==> config.mk <==
export PLATFORM = ihp-sg13g2
export DESIGN_NAME = reset_sequencer
export DESIGN_NICKNAME = d
export VERILOG_FILES = /design/src/rtl/reset_sequencer.sv
export SDC_FILE = /design/constraint.sdc
export NUM_CORES = 1
export LEC_CHECK = 0
export BUFFER_PORTS_ARGS = -buffer_cell sg13g2_buf_2
export CAP_MARGIN = 25
export CORE_AREA = 24 24 87 90
export CTS_CLUSTER_SIZE = 7
export DETAILED_ROUTE_END_ITERATION = 7
export DIE_AREA = 0 0 111 114
export PLACE_DENSITY = 0.79
export RECOVER_POWER = 100
export SYNTH_ARGS = -nofsm -noshare
export SYNTH_HDL_FRONTEND = slang
export SYNTH_SLANG_ARGS = --single-unit
==> constraint.sdc <==
create_clock -name clk -period 2 [get_ports clk]
set_input_delay 0.2 -clock clk [delete_from_list [all_inputs] [get_ports clk]]
set_output_delay 0.2 -clock clk [all_outputs]
set_load 0.005 [all_outputs]
==> src/rtl/reset_sequencer.sv <==
// PLL-lock qualified reset sequencer: synchronise lock, wait for it to stay stable, hold core reset
// with the clock enable running, then release. Define RESET_SEQ_LOSS_COUNT_EN to add lock_loss_cnt.
module reset_sequencer #(
    parameter int unsigned LOCK_WAIT  = 1024,
    parameter int unsigned RESET_HOLD = 16,
    parameter int unsigned CLK_DIV    = 2
) (
    input  logic       clk,
    input  logic       rst_n,
    input  logic       pll_lock,
    output logic       core_rst_n,
    output logic       core_clk_en,
    output logic       ready
`ifdef RESET_SEQ_LOSS_COUNT_EN
    ,
    output logic [7:0] lock_loss_cnt
`endif
);

    localparam logic [15:0] LOCK_LAST = 16'(LOCK_WAIT - 1);
    localparam logic [15:0] HOLD_LAST = 16'(RESET_HOLD - 1);
    localparam logic [3:0]  DIV_LAST  = 4'(CLK_DIV - 1);

    typedef enum logic [1:0] {
        WAIT_LOCK,
        STABILIZE,
        HOLD,
        RUN
    } state_e;

    state_e      state_q, state_d;
    logic        sync1_q;
    logic        lock_s_q;
    logic [15:0] cnt_q, cnt_d;
    logic [3:0]  div_q, div_d;
    logic        core_rst_n_q, core_rst_n_d;
    logic        clk_en_q, clk_en_d;
    logic        ready_q, ready_d;
    logic        in_hr_q, in_hr_d;

`ifdef RESET_SEQ_LOSS_COUNT_EN
    logic [7:0]  loss_q, loss_d;
`endif

    // State register, synchroniser and all registered outputs.
    always_ff @(posedge clk) begin
        if (!rst_n) begin
            sync1_q      <= 1'b0;
            lock_s_q     <= 1'b0;
            state_q      <= WAIT_LOCK;
            cnt_q        <= '0;
            div_q        <= '0;
            core_rst_n_q <= 1'b0;
            clk_en_q     <= 1'b0;
            ready_q      <= 1'b0;
`ifdef RESET_SEQ_LOSS_COUNT_EN
            loss_q       <= '0;
`endif
        end else begin
            sync1_q      <= pll_lock;
            lock_s_q     <= sync1_q;
            state_q      <= state_d;
            cnt_q        <= cnt_d;
            div_q        <= div_d;
            core_rst_n_q <= core_rst_n_d;
            clk_en_q     <= clk_en_d;
            ready_q      <= ready_d;
`ifdef RESET_SEQ_LOSS_COUNT_EN
            loss_q       <= loss_d;
`endif
        end
    end

    // Next-state logic; loss of lock wins over any terminal count.
    always_comb begin
        state_d = state_q;
        cnt_d   = cnt_q;
        unique case (state_q)
            WAIT_LOCK: begin
                cnt_d = '0;
                if (lock_s_q) state_d = STABILIZE;
            end
            STABILIZE: begin
                if (!lock_s_q) begin
                    state_d = WAIT_LOCK;
                    cnt_d   = '0;
                end else if (cnt_q == LOCK_LAST) begin
                    state_d = HOLD;
                    cnt_d   = '0;
                end else begin
                    cnt_d = cnt_q + 16'd1;
                end
            end
            HOLD: begin
                if (!lock_s_q) begin
                    state_d = WAIT_LOCK;
                    cnt_d   = '0;
                end else if (cnt_q == HOLD_LAST) begin
                    state_d = RUN;
                    cnt_d   = '0;
                end else begin
                    cnt_d = cnt_q + 16'd1;
                end
            end
            RUN: begin
                cnt_d = '0;
                if (!lock_s_q) state_d = WAIT_LOCK;
            end
            default: begin
                state_d = WAIT_LOCK;
                cnt_d   = '0;
            end
        endcase
    end

    // Outputs are registered from the next state so a lock loss clears them in the same update.
    always_comb begin
        in_hr_q      = (state_q == HOLD) || (state_q == RUN);
        in_hr_d      = (state_d == HOLD) || (state_d == RUN);
        div_d        = '0;
        if (in_hr_q && in_hr_d) begin
            div_d = (div_q == DIV_LAST) ? 4'd0 : div_q + 4'd1;
        end
        clk_en_d     = in_hr_d && (div_q == DIV_LAST);
        core_rst_n_d = (state_d == RUN);
        ready_d      = (state_d == RUN);
`ifdef RESET_SEQ_LOSS_COUNT_EN
        loss_d = loss_q;
        if ((state_q == RUN) && (state_d == WAIT_LOCK) && (loss_q != 8'hFF)) begin
            loss_d = loss_q + 8'd1;
        end
`endif
    end

    assign core_rst_n  = core_rst_n_q;
    assign core_clk_en = clk_en_q;
    assign ready       = ready_q;
`ifdef RESET_SEQ_LOSS_COUNT_EN
    assign lock_loss_cnt = loss_q;
`endif

endmodule

==> results.cfg, run 1 <==
[outcome]
outcome = finished clean

[clock_tree]
cts_buffers = 5
postCtsSetupRepairBufs = 0
clock-sinks = 26
cts_tree = done
post_cts_resize_count = 0
clock_latency_ns = 0.20
ctsHoldBuffers = 0
clk_path_buf_depth = 2
htreeDepth = 2
cts_root_buf = buf_2
clk_pin_slew_ns = 0.07

[timing]
drv_fanout = 0
fin_setup_tns_ns = 0
period_share_pct = 70.2
drv_slew = 0
fmax_ghz = 0.712
rsz0062_at_grt = false
hold_viol_final = 0
setup_viol = 0
period_needed_ns = 1.40
relSlewSlack_pct = 81.6
finClkSkew_ns = 0.00381
worst_pin_slew_ns = 0.462

[power]
p_leak_nw = 87.2
peakVddDrop_uv = 1760
powerDensity_nw_per_um2 = 347

[floorplanning]
die_w_um = 111
tap_cells = 0
rows = 16
start_util_pct = 59.1
core_um2 = 3800
dieArea_um2 = 12700
ios = 6
die_h_um = 114

[synthesis]
ys_ff_latch = 26
ys_types = 24
yosysTopAreaCell = dfrbpq_1
synth-main-ff-cell = dfrbpq_1
synth_most_common_cell = dfrbpq_1
yosysWarnings = 1
syn_area_um2 = 2250
synth_top_area_share_pct = 56.7
ys_top_cells_by_area = dfrbpq_1 57%, nor2_1 5.5%, xor2_1 4.5%, nand4_1 3.4%, a21oi_1 3.2%
ys_seq_area_share_pct = 56.7
postSynthCellCount = 126
synthTopCellsByCount = 26 x dfrbpq_1, 17 x nor2_1, 8 x a21oi_1
syn_avg_cell_area_um2 = 17.8

[finish]
syn_to_final_growth_pct = 10.8
diodes = 0
fin_nets = 164
fillers = 194
final_layout_size_suffix_gt1_share_pct = 3.73
utilization_pct = 65.5

[grt]
grt_remaining_overflow = 0
grt_start_max_net_pins = 9
grt_pass1_wl_um = 5210
antenna_found_initial = 0
gr-usage-all-layers_pct = 3.76
grt_pass1_vias = 880

[critical_path]
worstSetupPathType = flop to flop
cp-end-kind = flop
worstPathRequired_ns = 2.08
crit_arrival_ns = 1.48
path_max_fanout = 6
cp-start-kind = flop

[hold_path]
hold_class = primary input to flop

[place]
gp_congestion = 0.487
hpwl_um = 2340
port-buffer-count = 5

[flow_run]
drv_cap = 0

[routing]
detail-route-antenna-nets = 0
via_per_inst = 5.77
drt_iter0_markers = 89
wl_um = 3050
wl_per_cell_um = 18.9
drc_errors = 0
first_pass_iters = 4
num_vias = 929
registers in the layout, summed over array words and instances (netlist names):
| register | cells |
|---|---|
| div_q | 4 |
| core_clk_en | 1 |
| sync1_q | 1 |
| state_q | 2 |
| ready | 1 |
| cnt_q | 16 |
| lock_s_q | 1 |
cells in the final DEF, fill, tap and decap left out:
master and n:
a21oi_1 8, nand2b_1 3, and3_1 1, or2_1 2
buf_2 6, nand4_1 7, nor2_1 17, nor2b_1 2
buf_1 6, and4_1 2, dfrbpq_1 26, a21o_1 3
nand3_1 7, inv_1 7, nor4_1 6, xor2_1 7
nand2_1 7, tiehi 26, and2_1 5, nand3b_1 1
nor3_1 4, o21ai_1 3, xnor2_1 5
stage by stage:
step / instance area (um^2) / setup slack, ns / std cells / hold WS (ns) / power, mW
floorplan: 2430 / 0.974 / 151 / 0.249 / 0.720
global placement: 2460 / 0.852 / 154 / 0.254 / 0.722
detailed placement: 2460 / 0.755 / 154 / 0.256 / 0.722
CTS: 2510 / 0.738 / 161 / 0.138 / 0.869
global route: 2490 / 0.447 / 161 / 0.114 / 0.890
finish: 2490 / 0.596 / 161 / 0.146 / 0.865
power by group:
part | total (mW) | switching [mW] | internal, mW
registers | 0.698 | 0.000728 | 0.698
logic | 0.00980 | 0.00776 | 0.00203
clock network | 0.156 | 0.103 | 0.0533
total | 0.865 | 0.111 | 0.753
worst max-delay path, stage by stage, from the launching register on:
cell and delay, ns:
dfrbpq_1 0.26, nand4_1 0.29, nor4_1 0.44, nand3_1 0.18
a21oi_1 0.11
per-layer routing:
layer / up-vias / wire length [um] / global-route usage, %
Metal2: 402 / 1730 / 10.6
Metal3: 29 / 1200 / 5.14
Metal5: - / 0 / 0
Metal1: 498 / - / -
Metal4: 0 / 121 / 0
layout make-up:
type | count | area, um^2 | area share [%]
inverter | 5 | 27.2 | 1.09
sequential | 26 | 1270 | 51.2
clock buffer | 5 | 45.4 | 1.82
multi-input combinational | 90 | 891 | 35.8
tie | 26 | 189 | 7.58
clock inverter | 2 | 10.9 | 0.437
timing repair buffer | 7 | 52.6 | 2.11
cells by family after synthesis:
logic type | synth area share [%]
simple gates | 26.6
flops | 56.7
compound gates | 6.14
xor+xnor | 7.75
buf+inv | 2.50
other cells | 0.323
worst paths after layout:
path / from / endpoint / slack (ns) / cells past startpoint
max reg2reg: cnt_q[5]$_SDFF_PN0_ / cnt_q[15]$_SDFF_PN0_ / 0.60 / 4
min: pll_lock / sync1_q$_SDFF_PN0_ / 0.15 / 2
max: cnt_q[5]$_SDFF_PN0_ / cnt_q[15]$_SDFF_PN0_ / 0.60 / 4
min reg2reg: sync1_q$_SDFF_PN0_ / lock_s_q$_SDFF_PN0_ / 0.27 / 1
Power figures use the tool's default switching activity.
==> run 2, diff against run 1 <==
- clock period: 2 -> 1.4 ns (I/O delays scaled with it)
==> results.cfg, run 2 (synthesis gave the netlist of run 1 again) <==
[finish]
syn_to_final_growth_pct = 12.0
regMostFlops = cnt_q
diodes = 0
layout_common_cells = 26 x dfrbpq_1, 26 x tiehi, 17 x nor2_1, 8 x a21oi_1
fin_nets = 165
largest_registers = cnt_q: 16 flops, div_q: 4 flops, state_q: 2 flops
largest_register_ffs = 16
utilization_pct = 66.1
instances_no_fill = 162
final_layout_size_suffix_gt1_share_pct = 4.94

[grt]
grt_pass1_wl_um = 5370
grt_remaining_overflow = 0
gr-usage-all-layers_pct = 3.81
grt_pass1_vias = 920
antenna_found_initial = 0
grt_start_max_net_pins = 9

[timing]
drv_slew = 0
timing.final.ws_setup_ns = 0.197
finClkSkew_ns = 0.0112
fin_setup_tns_ns = 0
worst_pin_slew_ns = 0.304
fmax_ghz = 0.831
period_needed_ns = 1.20
setup_viol = 0
drv_fanout = 0
period_share_pct = 86.0
hold_viol_final = 0
rsz0062_at_grt = false
relSlewSlack_pct = 87.9

[clock_tree]
cts_buffers = 5
post_cts_resize_count = 0
htreeDepth = 2
ctsHoldBuffers = 0
cts_tree = done
clock_latency_ns = 0.21
postCtsSetupRepairBufs = 0
clk_pin_slew_ns = 0.08
clock-sinks = 26
clk_path_buf_depth = 2
cts_root_buf = buf_2

[floorplanning]
start_util_pct = 59.1
core_um2 = 3800
ios = 6
rows = 16
dieArea_um2 = 12700
die_h_um = 114
die_w_um = 111
tap_cells = 0

[routing]
routed-wl-metal4_um = 89
drt-metal2-wl_um = 1720
drt_iter0_markers = 76
wl_um = 3030
wl_per_cell_um = 18.7
first_pass_iters = 4
via_per_inst = 5.69
detail-route-antenna-nets = 0
num_vias = 921
drc_errors = 0
route.metal3.wl_um = 1230

[critical_path]
path_max_fanout = 6
path_cells = nand4_1 > nor4_2 > nand3_1 > a21oi_1
cpPeakStageDelay_ns = 0.30
worstSetupPathType = flop to flop
cpLargestDelayFamily = simple AND/OR/NAND/NOR gates
crit_arrival_ns = 1.28
cp-start-kind = flop
cp_num_buf_inv = 0
slowest_stage = nor4_2
cp-end-kind = flop
worstPathRequired_ns = 1.48

[power]
peakVddDrop_uv = 7610
powerDensity_nw_per_um2 = 492
p_leak_nw = 85.5

[flow_run]
drv_cap = 0

[place]
gp_congestion = 0.487
hpwl_um = 2300
place_ws_ns = 0.253
port-buffer-count = 5
dpl.cell_count = 155

[hold_path]
hold_class = primary input to flop

[outcome]
outcome = finished clean
run 2: cell count changes in the layout (fill, tap and decap cells not counted):
cell / change
nor3_1: -1
buf_1: +1
nor3_2: +1
nor4_2: +1
nor4_1: -1
run 2: where the power goes:
group	internal, mW	switching, mW
registers	0.996	0.00103
clock network	0.0762	0.151
logic	0.00290	0.0106
total	1.08	0.162
run 2: worst paths after layout:
kind                                     startpoint                    to  slack [ns]  cells past startpoint
worst min-delay path                       pll_lock    sync1_q$_SDFF_PN0_        0.09                      2
worst max register to register  cnt_q[0]$_SDFF_PN0_  cnt_q[15]$_SDFF_PN0_        0.20                      4
worst min register to register   sync1_q$_SDFF_PN0_   lock_s_q$_SDFF_PN0_        0.27                      1
worst max-delay path            cnt_q[0]$_SDFF_PN0_  cnt_q[15]$_SDFF_PN0_        0.20                      4
run 2: routing by layer:
layer / global-route usage, % / vias to the layer above / share of wire, %
Metal2: 10.6 / 400 / 57
Metal5: 0 / - / 0
Metal4: 0.154 / 0 / 2.9
Metal1: - / 498 / -
Metal3: 5.23 / 23 / 40
run 2: stage by stage:
stage          hold WS (ns)  instance area [um^2]  power (mW)
2_1_floorplan         0.227                  2430        1.03
4_1_cts              0.0776                  2520        1.25
6_report             0.0860                  2510        1.24
5_1_grt              0.0565                  2510        1.28
3_5_place_dp          0.256                  2470        1.03
3_3_place_gp          0.254                  2470        1.03
run 2: layout make-up:
cell class | count | area (um^2)
clock inverters | 2 | 10.9
repair buffers | 8 | 59.9
multi-input cells | 90 | 909
fillers | 200 | 1290
clock buffers | 5 | 45.4
flip-flops and latches | 26 | 1270
tie cells | 26 | 189
inverters | 5 | 27.2
==> run 3, diff against run 2 <==
--- a/config.mk
+++ b/config.mk
@@ -9,6 +9,6 @@
 export CAP_MARGIN = 25
-export CORE_AREA = 24 24 87 90
+export CORE_AREA = 20 20 83 86
 export CTS_CLUSTER_SIZE = 7
 export DETAILED_ROUTE_END_ITERATION = 7
-export DIE_AREA = 0 0 111 114
+export DIE_AREA = 0 0 103 106
 export PLACE_DENSITY = 0.79
--- a/constraint.sdc
+++ b/constraint.sdc
@@ -3,2 +3,2 @@
 set_output_delay 0.14 -clock clk [all_outputs]
-set_load 0.005 [all_outputs]
+set_load 0.1 [all_outputs]
==> results.cfg, run 3 (synthesis gave the netlist of run 1 again) <==
[outcome]
outcome = finished clean

[finish]
diodes = 0
fin_nets = 164
instances_no_fill = 161
regMostFlops = cnt_q
largest_registers = cnt_q: 16 flops, div_q: 4 flops, state_q: 2 flops
fillers = 198
largest_register_ffs = 16
final_area_um2 = 2510
layout_common_cells = 26 x dfrbpq_1, 26 x tiehi, 17 x nor2_1, 8 x a21oi_1
final_layout_size_suffix_gt1_share_pct = 4.97
syn_to_final_growth_pct = 11.6
utilization_pct = 66.4

[timing]
drv_fanout = 0
rsz0062_at_grt = false
period_share_pct = 87.9
setup_viol = 0
relSlewSlack_pct = 82.9
hold_viol_final = 0
drv_slew = 0
fmax_ghz = 0.813
period_needed_ns = 1.23
finClkSkew_ns = 0.00520
fin_setup_tns_ns = 0
holdWs_ns = 0.0843
worst_pin_slew_ns = 0.428

[clock_tree]
clk_pin_slew_ns = 0.07
cts_buffers = 5
ctsHoldBuffers = 0
cts_tree = done
postCtsSetupRepairBufs = 0
clock-sinks = 26
htreeDepth = 2
post_cts_resize_count = 0
cts_root_buf = buf_2
clock_latency_ns = 0.20
clk_path_buf_depth = 2

[flow_run]
drv_cap = 0

[place]
gp_congestion = 0.487
hpwl_um = 2350
placed_cell_area_um2 = 2460
dpl.cell_count = 154
port-buffer-count = 5

[critical_path]
worstSetupPathType = flop to flop
cp-start-kind = flop
reg2reg_depth = 4
r2r_slack_ns = 0.17
crit_arrival_ns = 1.32
path_max_fanout = 7
cp-end-kind = flop
r2r_end = cnt_q[14]$_SDFF_PN0_
worstPathRequired_ns = 1.49
r2r-start = cnt_q[4]$_SDFF_PN0_

[power]
powerDensity_nw_per_um2 = 493
peakVddDrop_uv = 3360
power.share.clock_pct = 18.3
p_sw_mw = 0.162
p_comb_share_pct = 1.1
power.internal_mw = 1.08
p_leak_nw = 85.8
p_sw_share_pct = 13.1
seqPwrFrac_pct = 80.6

[hold_path]
hold_depth = 2
whs_endpoint = sync1_q$_SDFF_PN0_
worstHoldStart = pll_lock
hold_class = primary input to flop

[grt]
metal4_usage_pct = 0
grt_start_max_net_pins = 9
grt_pass1_wl_um = 4990
use_metal3_pct = 5.89
antenna_found_initial = 0
top_usage_layer = Metal2
grtUsagemetal2_pct = 11.9
grt_pass1_vias = 847
grt_remaining_overflow = 0
gr-usage-all-layers_pct = 4.21

[routing]
num_vias = 926
wl_um = 3070
drt_iter0_markers = 61
drc_errors = 0
via_per_inst = 5.75
wl_per_cell_um = 19.1
first_pass_iters = 4
detail-route-antenna-nets = 0

[floorplanning]
start_util_pct = 59.5
dieArea_um2 = 10900
tap_cells = 0
die_h_um = 106
core_um2 = 3770
die_w_um = 103
ios = 6
rows = 16
==> run 3: metrics by stage <==
stage	total power, mW	setup WS, ns
finish	1.24	0.170
floorplan	1.03	0.374
global placement	1.03	0.257
CTS	1.24	0.174
detailed placement	1.03	0.199
global route	1.27	0.0107
==> run 3: metal layers <==
layer   routed length (um)  up-vias
Metal5                   0        -
Metal4                 114        0
Metal3                1240       20
Metal2                1720      411
Metal1                   -      495
==> run 3: cell type report <==
class | instances | area (um^2) | area share [%]
tie cells | 26 | 189 | 7.53
flip-flops and latches | 26 | 1270 | 50.8
repair buffers | 7 | 52.6 | 2.10
multi-input cells | 90 | 909 | 36.3
inverters | 5 | 27.2 | 1.09
clock inverters | 2 | 10.9 | 0.434
clock buffers | 5 | 45.4 | 1.81
==> run 3: worst max-delay path, cell delays in order (launching register included) <==
cell,delay [ns]
dfrbpq_1,0.27
nand4_1,0.32
nor4_2,0.29
nand3_1,0.14
a21oi_1,0.09
==> run 3: power groups by stage <==
stage	combinational, mW	clock (mW)	sequential [mW]
after floorplan	0.00967	0	1.02
after global placement	0.0125	0	1.02
after detailed placement	0.0126	0	1.02
after CTS	0.0128	0.233	0.997
after global routing	0.0159	0.257	0.994
final	0.0136	0.226	0.998
==> run 3: worst max path at each step <==
stage,start,to,cells past startpoint
finish,cnt_q[4]$_SDFF_PN0_,cnt_q[14]$_SDFF_PN0_,4
global placement,cnt_q[0]$_SDFF_PN0_,cnt_q[15]$_SDFF_PN0_,4
floorplan,cnt_q[0]$_SDFF_PN0_,cnt_q[14]$_SDFF_PN0_,4
global route,cnt_q[4]$_SDFF_PN0_,cnt_q[14]$_SDFF_PN0_,4
CTS,cnt_q[4]$_SDFF_PN0_,cnt_q[15]$_SDFF_PN0_,4
detailed placement,cnt_q[0]$_SDFF_PN0_,cnt_q[15]$_SDFF_PN0_,4
